## config.mk

```make
export PLATFORM = ihp-sg13g2
export DESIGN_NAME = spi_xfer_ctrl
export DESIGN_NICKNAME = d
export VERILOG_FILES = /design/src/rtl/spi_xfer_ctrl.sv
export SDC_FILE = /design/constraint.sdc
export NUM_CORES = 1
export LEC_CHECK = 0
export BUFFER_PORTS_ARGS = -buffer_cell sg13g2_buf_2
export CAP_MARGIN = 15
export CELL_PAD_IN_SITES_DETAIL_PLACEMENT = 0
export CELL_PAD_IN_SITES_GLOBAL_PLACEMENT = 2
export CORE_ASPECT_RATIO = 0.75
export CORE_MARGIN = 20
export CORE_UTILIZATION = 35
export CTS_CLUSTER_SIZE = 5
export DETAILED_ROUTE_END_ITERATION = 8
export PLACE_DENSITY = 0.82
export SETUP_SLACK_MARGIN = 0.3
export SYNTH_ARGS = -nofsm -noshare
export SYNTH_HDL_FRONTEND = slang
export SYNTH_SLANG_ARGS = --single-unit
```

## constraint.sdc

```tcl
create_clock -name wb_clk -period 1.6 [get_ports wb_clk]
set_input_delay 0.24 -clock wb_clk [delete_from_list [all_inputs] [get_ports wb_clk]]
set_output_delay 0.24 -clock wb_clk [all_outputs]
set_load 0.005 [all_outputs]
```

## src/rtl/spi_xfer_ctrl.sv

```systemverilog
// spi_xfer_ctrl: transfer sequencer for the SPI master.
// Accepts a character-transfer command, starts spi_clgen, shifts tx bits out
// and samples rx bits on the edge strobes it returns, then pulses done.
module spi_xfer_ctrl #(
    parameter int MAX_LEN = 32,
    parameter int LEN_W   = 5
) (
    input  logic               wb_clk,
    input  logic               wb_reset_n,
    input  logic               start,
    input  logic [LEN_W-1:0]   char_len,
    input  logic [MAX_LEN-1:0] tx_data,
    input  logic               lsb_first,
    input  logic               tx_negedge,
    input  logic               rx_negedge,
    input  logic               pos_edge,
    input  logic               neg_edge,
    input  logic               miso,
    output logic               go,
    output logic               tip,
    output logic               lstclk,
    output logic               mosi,
    output logic               busy,
    output logic               done,
    output logic [MAX_LEN-1:0] rx_data
);

    // One extra bit so that a full MAX_LEN character fits in the counter.
    localparam int CNT_W = LEN_W + 1;

    typedef enum logic [1:0] {
        IDLE,
        LOAD,
        XFER,
        DONE
    } state_t;

    state_t             state;
    state_t             state_next;

    logic [CNT_W-1:0]   bit_cnt;
    logic [CNT_W-1:0]   len_q;
    logic [CNT_W-1:0]   start_len;
    logic [CNT_W-1:0]   cnt_after;
    logic [MAX_LEN-1:0] tx_sr;
    logic [MAX_LEN-1:0] rx_sr;
    logic [MAX_LEN-1:0] tx_aligned;
    logic [MAX_LEN-1:0] rx_shifted;
    logic               lsb_q;
    logic               tx_neg_q;
    logic               rx_neg_q;
    logic               accept;
    logic               rx_edge;
    logic               tx_edge;

    // Command decode, edge selection and the next rx shift-register value.
    always_comb begin
        accept     = (state == IDLE) && start;
        start_len  = (char_len == '0) ? CNT_W'(MAX_LEN) : {1'b0, char_len};
        // msb-first data is left-aligned so its first bit sits at the top.
        tx_aligned = tx_data << (CNT_W'(MAX_LEN) - start_len);
        rx_edge    = (state == XFER) && (rx_neg_q ? neg_edge : pos_edge);
        tx_edge    = (state == XFER) && (tx_neg_q ? neg_edge : pos_edge);
        // A same-cycle sample is accounted for before deciding whether to shift.
        cnt_after  = (rx_edge && (bit_cnt != '0)) ? (bit_cnt - CNT_W'(1)) : bit_cnt;
        if (lsb_q) begin
            rx_shifted = (rx_sr >> 1) | (MAX_LEN'(miso) << (len_q - CNT_W'(1)));
        end else begin
            rx_shifted = {rx_sr[MAX_LEN-2:0], miso};
        end
    end

    // State register.
    always_ff @(posedge wb_clk or negedge wb_reset_n) begin
        if (!wb_reset_n) begin
            state <= IDLE;
        end else begin
            state <= state_next;
        end
    end

    // Next-state logic and the state-decoded handshake outputs.
    always_comb begin
        state_next = state;
        go         = 1'b0;
        tip        = 1'b0;
        lstclk     = 1'b0;
        busy       = 1'b1;
        done       = 1'b0;
        unique case (state)
            IDLE: begin
                busy = 1'b0;
                if (start) begin
                    state_next = LOAD;
                end
            end
            LOAD: begin
                go         = 1'b1;
                tip        = 1'b1;
                lstclk     = (bit_cnt == CNT_W'(1));
                state_next = XFER;
            end
            XFER: begin
                tip    = 1'b1;
                lstclk = (bit_cnt == CNT_W'(1));
                if (rx_edge && (bit_cnt == CNT_W'(1))) begin
                    state_next = DONE;
                end
            end
            DONE: begin
                done       = 1'b1;
                state_next = IDLE;
            end
            default: begin
                state_next = IDLE;
            end
        endcase
    end

    // Datapath: command latch, tx/rx shift registers, bit counter and result.
    always_ff @(posedge wb_clk or negedge wb_reset_n) begin
        if (!wb_reset_n) begin
            bit_cnt  <= '0;
            len_q    <= '0;
            tx_sr    <= '0;
            rx_sr    <= '0;
            rx_data  <= '0;
            mosi     <= 1'b0;
            lsb_q    <= 1'b0;
            tx_neg_q <= 1'b0;
            rx_neg_q <= 1'b0;
        end else begin
            if (accept) begin
                bit_cnt  <= start_len;
                len_q    <= start_len;
                lsb_q    <= lsb_first;
                tx_neg_q <= tx_negedge;
                rx_neg_q <= rx_negedge;
                rx_sr    <= '0;
                if (lsb_first) begin
                    mosi  <= tx_data[0];
                    tx_sr <= tx_data >> 1;
                end else begin
                    mosi  <= tx_aligned[MAX_LEN-1];
                    tx_sr <= tx_aligned << 1;
                end
            end
            if (rx_edge) begin
                rx_sr   <= rx_shifted;
                bit_cnt <= cnt_after;
                if (bit_cnt == CNT_W'(1)) begin
                    rx_data <= rx_shifted;
                end
            end
            if (tx_edge && (cnt_after != '0)) begin
                mosi  <= lsb_q ? tx_sr[0] : tx_sr[MAX_LEN-1];
                tx_sr <= lsb_q ? (tx_sr >> 1) : (tx_sr << 1);
            end
        end
    end

endmodule

```

# Yosys cells after proc, flatten, opt, wreduce, memory -nomap -nowiden
# Cells that the tools add are included.
# totals
ff_bits	114
in_bits	46
output_inout_bits	38
wordCells	62
# op_classes
add_sub_neg	3
eq_ne	6
n_shift	2
n_mux	25
bitwise_logic	1
n_reduce_logical	15
# op_table
operator	n
$mux 32	7
$or 31x32->32	1
$shl 1x6->32	1
$shl 32x6->32	1
$mux 6	4
$reduce_bool 6->1	2
$sub 6x1->6 const B	2
$mux 1	11
$pmux 2 s4	1
$eq 6x1->1 const B	1
$logic_and 1x1->1	6
$sub 6x6->6 const A	1
$logic_not 5->1	1
$eq 2x2->1 const B	2
$mux 2	2
$reduce_and 2->1	2
$reduce_bool 2->1	2
$eq 2x1->1 const B	1
$logic_not 2->1	1
$ne 2x1->1 const B	1
$ne 2x2->1 const B	1
$reduce_or 2->1	1

# Longest topological paths before layout
# Gate-level depths: netlist (run 1).
# depth
word_depth	7
ltp_mapped	9
depth_no_buf	6

# Worst setup path before layout (run 1)
# Ideal clock, no wire load.
# synth_timing
kind	input to register
start	input port char_len[1]
end	register tx_sr[29]
setup_time_ns	0.119
arrival_time_ns	1.355
required_time_ns	1.481
setup_slack_ns	0.126
path_stages	8
path_buffers	3
cell_sequence	buf_4 > buf_2 > buf_2 > mux4_1 > mux2_1 > a221oi_1 > o21ai_1 > a21o_1
# synth_between
elab_chain_cells	7
# synth_lines
item	line_no	text
start, declared	11	input logic [LEN_W-1:0] char_len,
$logic_not 5->1	59	start_len = (char_len == '0) ? CNT_W'(MAX_LEN) : {1'b0, char_len};
$mux 6 *	59	
$sub 6x6->6 *	61	tx_aligned = tx_data << (CNT_W'(MAX_LEN) - start_len);
$shl 32x6->32 *	61	
$mux 32 *	140	if (lsb_first) begin
$mux 32 *	133	if (accept) begin
$mux 32 *	155	if (tx_edge && (cnt_after != '0)) begin
end signal, assigned	142	tx_sr <= tx_data >> 1;
end signal, assigned	145	tx_sr <= tx_aligned << 1;
end signal, assigned	157	tx_sr <= lsb_q ? (tx_sr >> 1) : (tx_sr << 1);
end, declared	45	logic [MAX_LEN-1:0] tx_sr;
# Every way passes the cells marked *; elsewhere a longest branch is shown, timed or not. The select of a mux whose other input is x is not followed.
# A chain may end at the register's enable or synchronous reset.

# Final worst setup path (run 1)
# layout_timing
start	register bit_cnt[4]
end	register tx_sr[25]
# layout_between
elab_chain_cells	6
word_cells_on_any_way	8
cone_classes	1 x add/sub; 2 x mux; 5 x reduce/logical
# layout_lines
item	line_no	text
start, declared	41	logic [CNT_W-1:0] bit_cnt;
start signal, assigned	134	bit_cnt <= start_len;
start signal, assigned	150	bit_cnt <= cnt_after;
branches (longest 2 deep; another with $sub 6x1->6)	--	
$mux 6 *	65	cnt_after = (rx_edge && (bit_cnt != '0)) ? (bit_cnt - CNT_W'(1)) : bit_cnt;
$reduce_bool 6->1 *	155	
$logic_and 1x1->1 *	155	
$mux 32 / $reduce_bool 2->1 (equally long branches)	--	
# Mark *: on every way between the ends.

==> results of run 1 <==
==> where the power goes <==
group          internal, mW  switching, mW
Sequential             5.55          0.574
Combinational          2.49           2.54
Clock                  2.98           1.19
==> state kept, by name (all words and copies together), names as in the netlist <==
register	cells
bit_cnt	6
rx_neg_q	1
len_q	6
tx_sr	32
rx_sr	32
tx_neg_q	1
rx_data	32
mosi	1
state	2
lsb_q	1
==> cell type report <==
type                            count  area share
Clock inverter                     14     0.00411
Multi-Input combinational cell    678       0.448
Sequential cell                   114       0.302
Clock buffer                       49      0.0811
Inverter                           20     0.00607
Timing Repair Buffer              293       0.160
==> synthesized netlist by cell type <==
cell and count:
dfrbpq_1 114, mux2_1 97, a21oi_1 93, nand2_1 80, o21ai_1 64, nor2_1 62, buf_1 55, a221oi_1 37
and2_1 37, nor3_1 34, mux4_1 30, nand2b_1 29, nand3_1 25, buf_2 22, a21o_1 21, inv_1 20
a22oi_1 16, nor2b_1 16, nand3b_1 6, nor4_1 6, and3_1 4, buf_4 4, nand4_1 4, or2_1 4
or3_1 4, xnor2_1 3, nor2_2 2, xor2_1 2, buf_16 1, buf_8 1, nor4_2 1, or4_1 1
==> repair_timing <==
item / in CTS / in global routing
pin swaps: 3 / 16
setup buffers: 11 / 9
cloned: 0 / 0
endpoints found under the setup margin: 57 / 92
gates resized for setup: 17 / 67
==> worst max path at each step <==
stage / from / endpoint / slack (ns) / cells past startpoint
after floorplan: char_len[2] / tx_sr[11]$_DFFE_PN0P_ / 0.24 / 7
after global placement: char_len[0] / tx_sr[29]$_DFFE_PN0P_ / 0.01 / 9
after detailed placement: char_len[0] / tx_sr[15]$_DFFE_PN0P_ / 0.005 / 9
after CTS: bit_cnt[5]$_DFFE_PN0P_ / lstclk / 0.19 / 6
after global routing: bit_cnt[4]$_DFFE_PN0P_ / tx_sr[26]$_DFFE_PN0P_ / 0.08 / 10
final: bit_cnt[4]$_DFFE_PN0P_ / tx_sr[25]$_DFFE_PN0P_ / 0.17 / 10
==> cell families (layout without fill, tap and decap cells) <==
group                  Yosys count  in the layout  synth area share
AND/OR/NAND/NOR                315            315             0.186
AO/OA/AOI/OAI                  231            231             0.166
multiplexers                   127            127             0.200
flip-flops                     114            114             0.385
buffers and inverters          103            376            0.0576
XOR/XNOR                         5              5           0.00501
==> per-stage QoR <==
stage / hold slack (ns) / cells
floorplan: 0.266 / 895
global placement: 0.284 / 1085
CTS: 0.0443 / 1159
detailed placement: 0.290 / 1085
global route: 0.0434 / 1168
finish: 0.0642 / 1168
==> per-layer routing <==
metal | wire (microns) | GRT usage
Metal5 | 186 | 0.000457
Metal4 | 793 | 0.000358
Metal3 | 19500 | 0.158
Metal2 | 17000 | 0.165
==> parameters.txt, run 1 <==
Parameter                              Value

Critical path
  Reg2reg start    bit_cnt[4]$_DFFE_PN0P_
  Max stage delay on crit path    roughly 0.18 ns
  Req. time, crit path    1.83 ns
  Endpoint of the worst-slack reg-to-reg timing path    tx_sr[25]$_DFFE_PN0P_
  Register-to-register setup slack    0.17 ns
  Largest fanout of any net on the critical path    4
  Kind of end point of the critical path    register
  Worst endpoint data arrival time    1.66 ns
  Crit path buf inv count    4
  Crit Path Class    reg2reg
  Cell with the largest stage delay on the worst path    dfrbpq_2
  Type of origin of the critical path    register
  Critical-path cell list    nor4_2, nor2b_2, buf_2, a221oi_1, buf_8, buf_2, buf_2, nor4_2, nor4_2, o21ai_1
  Worst reg-to-reg path cell count    10
  CP delay by family, top    simple AND/OR/NAND/NOR gates

Floorplanning
  Well Taps    0
  Core Box Area    0.0399 sq mm
  Number of ports placed on the die boundary    84
  Die H    216 microns
  Num rows    45
  Initial standard-cell utilization of the core    0.363
  Full die area    0.0594 sq mm
  Horizontal die dimension    approximately 270 microns

Synth
  Count of mapped cells out of synthesis    895
  Number of different library cells in the post-synthesis netlist    32
  Post-Synthesis Mean Instance Area    about 16 sq um
  Sequential share of the synthesized area    0.385
  Portion of synthesized cell area occupied by the leading cell type    0.385
  Synth Register Bits    114
  Synthesis warning total    1
  Most area-consuming cells after synthesis    dfrbpq_1, mux2_1, mux4_1
  Net count of the mapped netlist    941
  Cell type with the highest aggregate area in the netlist    dfrbpq_1
  Post-synthesis instance area    around 0.014 sq mm

Timing
  Number of max-fanout violations in the final report    1
  Setup slack of the critical path after layout    0.174 ns
  Setup Skew    0.00851 ns
  Final period demand of the worst path    1.43 ns
  Setup violators final    0
  Total Negative Setup Slacks    0 ns
  Worst rel slew slack    0.859
  RSZ-0062 raised after global routing    true
  Share of the cycle needed by the critical path after routing    0.891
  Max Freq    0.701 GHz
  Max-slew violations    0
  Final hold violation count    0
  Worst slew pin tran    approximately 0.35 ns

Drt
  Routed via count    7630
  Final routed wirelength across all metal layers    37.5 mm
  Initial DRC count    425
  Detail-routed via count per cell    approximately 6.5
  Number of detailed-route iterations in the first pass    5
  Number of remaining DRC errors    0
  Average wire per cell in the routed design    32.1 microns
  DRT antenna net count    0

Placed design
  Half-perimeter wire length after placement    between 20 and 30 mm
  Routability-driven placement congestion ratio    around 0.56
  Post-detailed-placement cell area    0.0163 sq mm
  Port bufs    83
  Worst slack after detailed placement    0.00507 ns

Global route
  Initial antenna violation count    0
  First-pass GRT wire length    ~57 mm
  Pin count of the biggest net entering global routing    17
  Number of global-route vias before repair    8223
  Global Route Usage Sum    0.0810
  GR Overflow Total    0

Outcome
  Run status    finished, violations left
  Failing checks    max-fanout violations

Flow run
  Number of max-cap violations    0

Clock network
  Clk Latency, worst-skew pair    between 0.3 and 0.4 ns
  Clock-pin slew reported for the worst setup and hold paths after clock tree synthesis    around 0.020 ns
  Quantity of hold-fixing buffers added after cts    0
  Total number of clock tree sinks    114
  Number of buffers on the longest clock path    3
  CTS HTree Levels    5
  Total CTS buffers    49
  Clock tree root driver cell    buf_8
  CTS tree    built

Cells and area
  Most frequent cells in the layout    buf_1, buf_2, dfrbpq_1, mux2_1, a21oi_1
  Core Util, Final    0.464
  Area Growth Syn to Fin    28.0%
  Net count, final    1202
  Storage element area    0.00559 sq mm
  Final instance area    0.0185 sq mm
  Number of fillers in the final layout    about 2400
  Most frequent standard cell in the layout excluding fill and tap cells    buf_1
  Share of final-layout standard cells stronger than drive strength 1    0.213
  Footprint of the multi-input gates    0.00830 sq mm
  Antenna diode instance count    0

Worst hold path
  Min-delay worst type    in2reg
  Terminating pin of the worst hold path    tx_neg_q$_DFFE_PN0P_
  Hold Path Depth    2
  Source of the worst hold timing path    tx_negedge

Pwr
  Worst vdd rail ir drop    26.9 mV
  Total power density per cell area    826 mW/mm^2
  Tot Pwr    roughly 15 mW
  Leakage power total    1470 nW
Power figures use the tool's default switching activity.
==> inputs of run 2 (changes only) <==
- clock period: 1.6 -> 1.5 ns (I/O delays scaled with it)
==> parameters.txt, run 2 (synthesis gave the netlist of run 1 again) <==
Parameter                              Value

Outcome
  Run status    finished, violations left
  Failing checks    max-fanout violations

Global route
  GR Overflow Total    0
  Global Route Usage Sum    0.0856
  Initial antenna violation count    0
  First-pass GRT wire length    59.9 mm
  Number of global-route vias before repair    around 8400
  Pin count of the biggest net entering global routing    17

Drt
  Initial DRC count    394
  Final routed wirelength across all metal layers    39.4 mm
  Average wire per cell in the routed design    33.0 microns
  DR WL Metal3    20.4 mm
  Metal4 wirelength from detailed routing    547 microns
  DRT antenna net count    0
  Routed via count    7788
  Number of detailed-route iterations in the first pass    4
  Number of remaining DRC errors    0
  DRT Metal2 WL    between 15 and 20 mm
  Detail-routed via count per cell    6.53

Critical path
  Endpoint of the worst-slack reg-to-reg timing path    tx_sr[12]$_DFFE_PN0P_
  Max stage delay on crit path    0.19 ns
  Crit path buf inv count    7
  Req. time, crit path    1.72 ns
  Worst reg-to-reg path cell count    11
  Reg2reg start    bit_cnt[5]$_DFFE_PN0P_
  Crit Path Class    reg2reg
  Register-to-register setup slack    0.05 ns
  Largest fanout of any net on the critical path    8
  Critical-path cell list    nor4_2, nor2b_2, buf_1, a221oi_1, buf_4, buf_16, buf_16, buf_16, buf_2, buf_16, a221oi_1
  Type of origin of the critical path    register
  Cell with the largest stage delay on the worst path    dfrbpq_2
  Worst endpoint data arrival time    1.67 ns
  Cell occurring most often along the worst timing path    buf_16
  Critical path origin    bit_cnt[5]$_DFFE_PN0P_
  Kind of end point of the critical path    register
  CP delay by family, top    buffers and inverters

Floorplanning
  Die H    216 microns
  Horizontal die dimension    275 microns
  Initial standard-cell utilization of the core    0.363
  Well Taps    0
  Full die area    0.0594 sq mm
  Num rows    45
  Core Box Area    0.0399 sq mm
  Number of ports placed on the die boundary    84

Timing
  RSZ-0062 raised after global routing    true
  Worst slew pin tran    approximately 0.33 ns
  Final period demand of the worst path    ~1.5 ns
  Max Freq    0.689 GHz
  Setup violators final    0
  Final hold violation count    0
  Max-slew violations    0
  Share of the cycle needed by the critical path after routing    0.968
  Setup Skew    0.00935 ns
  Number of max-fanout violations in the final report    1
  Worst rel slew slack    0.868

Flow run
  Number of max-cap violations    0

Cells and area
  Most frequent cells in the layout    buf_1, buf_2, dfrbpq_1, mux2_1, a21oi_1
  Regs by FF count    rx_data x32, rx_sr x32, tx_sr x32
  Final instance area    0.0194 sq mm
  Area Growth Syn to Fin    34.1%
  Most frequent standard cell in the layout excluding fill and tap cells    buf_1
  Core Util, Final    0.486
  Share of final-layout standard cells stronger than drive strength 1    0.246
  Antenna diode instance count    0
  Net count, final    1227

Worst hold path
  Source of the worst hold timing path    tx_negedge
  Min-delay worst type    in2reg
  Hold Path Depth    2
  Terminating pin of the worst hold path    tx_neg_q$_DFFE_PN0P_

Clock network
  Clock-pin slew reported for the worst setup and hold paths after clock tree synthesis    roughly 0.02 ns
  Quantity of hold-fixing buffers added after cts    0
  CTS tree    built
  Clock tree root driver cell    buf_8
  Clk Latency, worst-skew pair    0.36 ns
  CTS HTree Levels    5
  Total CTS buffers    49
  Total number of clock tree sinks    114
  Number of buffers on the longest clock path    3

Placed design
  Routability-driven placement congestion ratio    0.554
  Port bufs    just over 80
  Post-detailed-placement cell area    0.0166 sq mm
  Half-perimeter wire length after placement    30.6 mm

Pwr
  Leakage power total    1440 nW
  Total power density per cell area    ~880 mW/mm^2
  Worst vdd rail ir drop    14.8 mV
[run 2: how the worst max path moves through the flow]
stage / slack (ns) / cells after the start / endpoint
after floorplan: 0.15 / 7 / tx_sr[11]$_DFFE_PN0P_
after global placement: -0.07 / 10 / tx_sr[29]$_DFFE_PN0P_
after detailed placement: -0.23 / 12 / tx_sr[9]$_DFFE_PN0P_
after CTS: 0.03 / 7 / lstclk
after global routing: -0.04 / 12 / tx_sr[9]$_DFFE_PN0P_
final: 0.05 / 11 / tx_sr[12]$_DFFE_PN0P_
[run 2: area by class of cell]
type                            count  area, sq um
Sequential cell                   114         5590
Timing Repair Buffer              318         3760
Fill cell                        2320        20500
Clock inverter                     14         76.2
Clock buffer                       49         1500
Multi-Input combinational cell    678         8380
Inverter                           20          111
[run 2: repair_timing]
item | 4_1_cts | 5_1_grt
setup buffers | 23 | 6
cloned | 0 | 0
gates resized for setup | 81 | 37
pin swaps | 23 | 15
setup endpoints to repair | 96 | 104
[run 2: worst register-to-register path, stage by stage (launching register included)]
cell and delay [ns]:
dfrbpq_2 0.19, nor4_2 0.14, nor2b_2 0.16, buf_1 0.09
a221oi_1 0.09, buf_4 0.12, buf_16 0.09, buf_16 0.07
buf_16 0.07, buf_2 0.09, buf_16 0.08, a221oi_1 0.12
[run 2: per-stage QoR]
stage          setup slack (ns)  power (mW)  std cells  TNS (ns)  hold slack [ns]
2_1_floorplan             0.154        9.57        895         0            0.266
3_3_place_gp            -0.0737        11.6       1098    -0.459            0.289
3_5_place_dp             -0.230        11.6       1101     -1.99            0.287
4_1_cts                  0.0329        16.9       1187         0           0.0318
5_1_grt                 -0.0388        18.1       1193    -0.232           0.0170
6_report                 0.0483        17.2       1193         0           0.0505
[run 2: per-layer routing]
metal   share of wire  vias up  global-route usage
Metal1              -     3956                   -
Metal2           0.47     3716               0.181
Metal3           0.52      114               0.162
Metal4          0.014        2            0.000358
Metal5        0.00094        -                   0
[run 2: where the power goes]
part | internal, mW | switching, mW | total (mW)
clock | 3.18 | 1.30 | 4.48
sequential | 5.92 | 0.633 | 6.55
combinational | 3.24 | 2.91 | 6.15
==> inputs of run 3 (changes only) <==
- CORE_ASPECT_RATIO: 0.75 -> 1.4
==> parameters.txt, run 3 (synthesis gave the netlist of run 1 again) <==
Parameter                              Value

Flow run
  Number of max-cap violations    0

Clock network
  CTS tree    built
  Number of buffers on the longest clock path    3
  CTS HTree Levels    5
  Clk Latency, worst-skew pair    0.36 ns
  Clock tree root driver cell    buf_8
  Total CTS buffers    49
  Total number of clock tree sinks    about 110
  Clock-pin slew reported for the worst setup and hold paths after clock tree synthesis    0.02 ns
  Quantity of hold-fixing buffers added after cts    0

Global route
  GR Overflow Total    0
  Initial antenna violation count    0
  Global Route Usage Sum    0.0837
  Number of global-route vias before repair    7897
  Pin count of the biggest net entering global routing    17
  First-pass GRT wire length    56.8 mm

Critical path
  Crit Path Class    reg2reg
  Critical path origin    bit_cnt[5]$_DFFE_PN0P_
  Register-to-register setup slack    ~0.12 ns
  Largest fanout of any net on the critical path    8
  Kind of end point of the critical path    register
  Worst reg-to-reg path cell count    10
  Worst endpoint data arrival time    1.60 ns
  Req. time, crit path    1.71 ns
  Type of origin of the critical path    register
  Reg2reg start    bit_cnt[5]$_DFFE_PN0P_

Cells and area
  Antenna diode instance count    0
  Area Growth Syn to Fin    36.2%
  Share of final-layout standard cells stronger than drive strength 1    0.251
  Net count, final    roughly 1200
  Most frequent cells in the layout    buf_1, buf_2, dfrbpq_1, mux2_1, a21oi_1
  Regs by FF count    rx_data x32, rx_sr x32, tx_sr x32
  Most frequent standard cell in the layout excluding fill and tap cells    buf_1

Floorplanning
  Well Taps    0
  Full die area    0.0595 sq mm
  Die H    281 microns
  Num rows    62
  Initial standard-cell utilization of the core    0.361
  Horizontal die dimension    roughly 210 microns
  Number of ports placed on the die boundary    84
  Core Box Area    0.0402 sq mm

Drt
  Average wire per cell in the routed design    between 30 and 40 microns
  DR WL Metal3    15.4 mm
  Routed via count    around 8000
  Number of detailed-route iterations in the first pass    5
  Number of remaining DRC errors    0
  Initial DRC count    roughly 500
  Metal4 wirelength from detailed routing    2.13 mm
  DRT antenna net count    0
  Final routed wirelength across all metal layers    38.1 mm
  Detail-routed via count per cell    6.61
  DRT Metal2 WL    20.6 mm

Timing
  Final period demand of the worst path    1.38 ns
  RSZ-0062 raised after global routing    true
  Worst rel slew slack    0.903
  Max Freq    between 0.7 and 0.8 GHz
  Share of the cycle needed by the critical path after routing    0.923
  Total Negative Setup Slacks    0 ns
  Max-slew violations    0
  Setup violators final    0
  Final hold violation count    0
  Worst slew pin tran    about 0.24 ns
  Setup Skew    0.00739 ns
  Number of max-fanout violations in the final report    1

Outcome
  Failing checks    max-fanout violations
  Run status    finished, violations left

Pwr
  Tot Pwr    17.4 mW
  Worst vdd rail ir drop    15.1 mV
  Leakage power total    1430 nW
  Total power density per cell area    880 mW/mm^2

Worst hold path
  Min-delay worst type    in2reg
  Hold Path Depth    2
  Source of the worst hold timing path    rx_negedge

Placed design
  Port bufs    83
  Routability-driven placement congestion ratio    0.534
  Half-perimeter wire length after placement    29.6 mm
==> run 3: changes by cell type in the layout (fill, tap and decap cells not counted), sizes merged <==
cell,previous run,this run
buf,367,386
==> run 3: layer usage <==
layer	GRT usage	up-vias	share of wire
Metal5	0	-	0.00026
Metal4	0.00324	2	0.056
Metal3	0.119	276	0.40
Metal2	0.225	3744	0.54
Metal1	-	3993	-
==> run 3: final cells by class <==
| class | count | area [sq um] |
|---|---|---|
| Fill cell | 2351 | 20400 |
| Multi-Input combinational cell | 678 | 8400 |
| Sequential cell | 114 | 5590 |
| Timing Repair Buffer | 337 | 4050 |
| Clock buffer | 49 | 1500 |
| Inverter | 20 | 111 |
| Clock inverter | 14 | 76.2 |
==> run 3: path summary, 6_finish.rpt <==
path | to
worst max-delay path | tx_sr[11]$_DFFE_PN0P_
worst min-delay path | rx_neg_q$_DFFE_PN0P_
worst max register to register | tx_sr[11]$_DFFE_PN0P_
worst min register to register | rx_sr[8]$_DFFE_PN0P_
max in group asynchronous | tx_sr[25]$_DFFE_PN0P_
min in group asynchronous | rx_data[10]$_DFFE_PN0P_
==> run 3: where the power goes <==
group	switching [mW]	internal, mW
Sequential	0.619	5.92
Combinational	2.92	3.45
Clock	1.27	3.18
Total	4.80	12.5
==> run 3: timing repair <==
action / 4_1_cts / 5_1_grt
endpoints found under the hold margin: 0 / 0
endpoints found under the setup margin: 99 / 102
setup buffers: 19 / 18
pin swaps: 21 / 22
gates resized for setup: 93 / 65
==> run 3: critical path, stage by stage (launching register included) <==
cell and delay [ns]:
dfrbpq_2 0.19, nor4_2 0.15, nor2b_2 0.15, buf_2 0.10, a221oi_1 0.10, buf_8 0.13
buf_16 0.09, buf_8 0.08, buf_16 0.07, nor3_2 0.10, a221oi_1 0.07
==> run 3: per-stage QoR <==
| stage | hold slack [ns] | util | std cells | worst slack [ns] | cell area, sq um |
|---|---|---|---|---|---|
| 2_1_floorplan | 0.266 | - | 895 | 0.154 | 14800 |
| 3_3_place_gp | 0.285 | 0.412 | 1109 | -0.0519 | 16600 |
| 3_5_place_dp | 0.295 | 0.413 | 1112 | -0.310 | 16600 |
| 4_1_cts | 0.0335 | 0.476 | 1194 | 0.107 | 19100 |
| 5_1_grt | 0.0277 | 0.491 | 1212 | 0.0457 | 19700 |
| 6_report | 0.0566 | 0.491 | 1212 | 0.116 | 19700 |
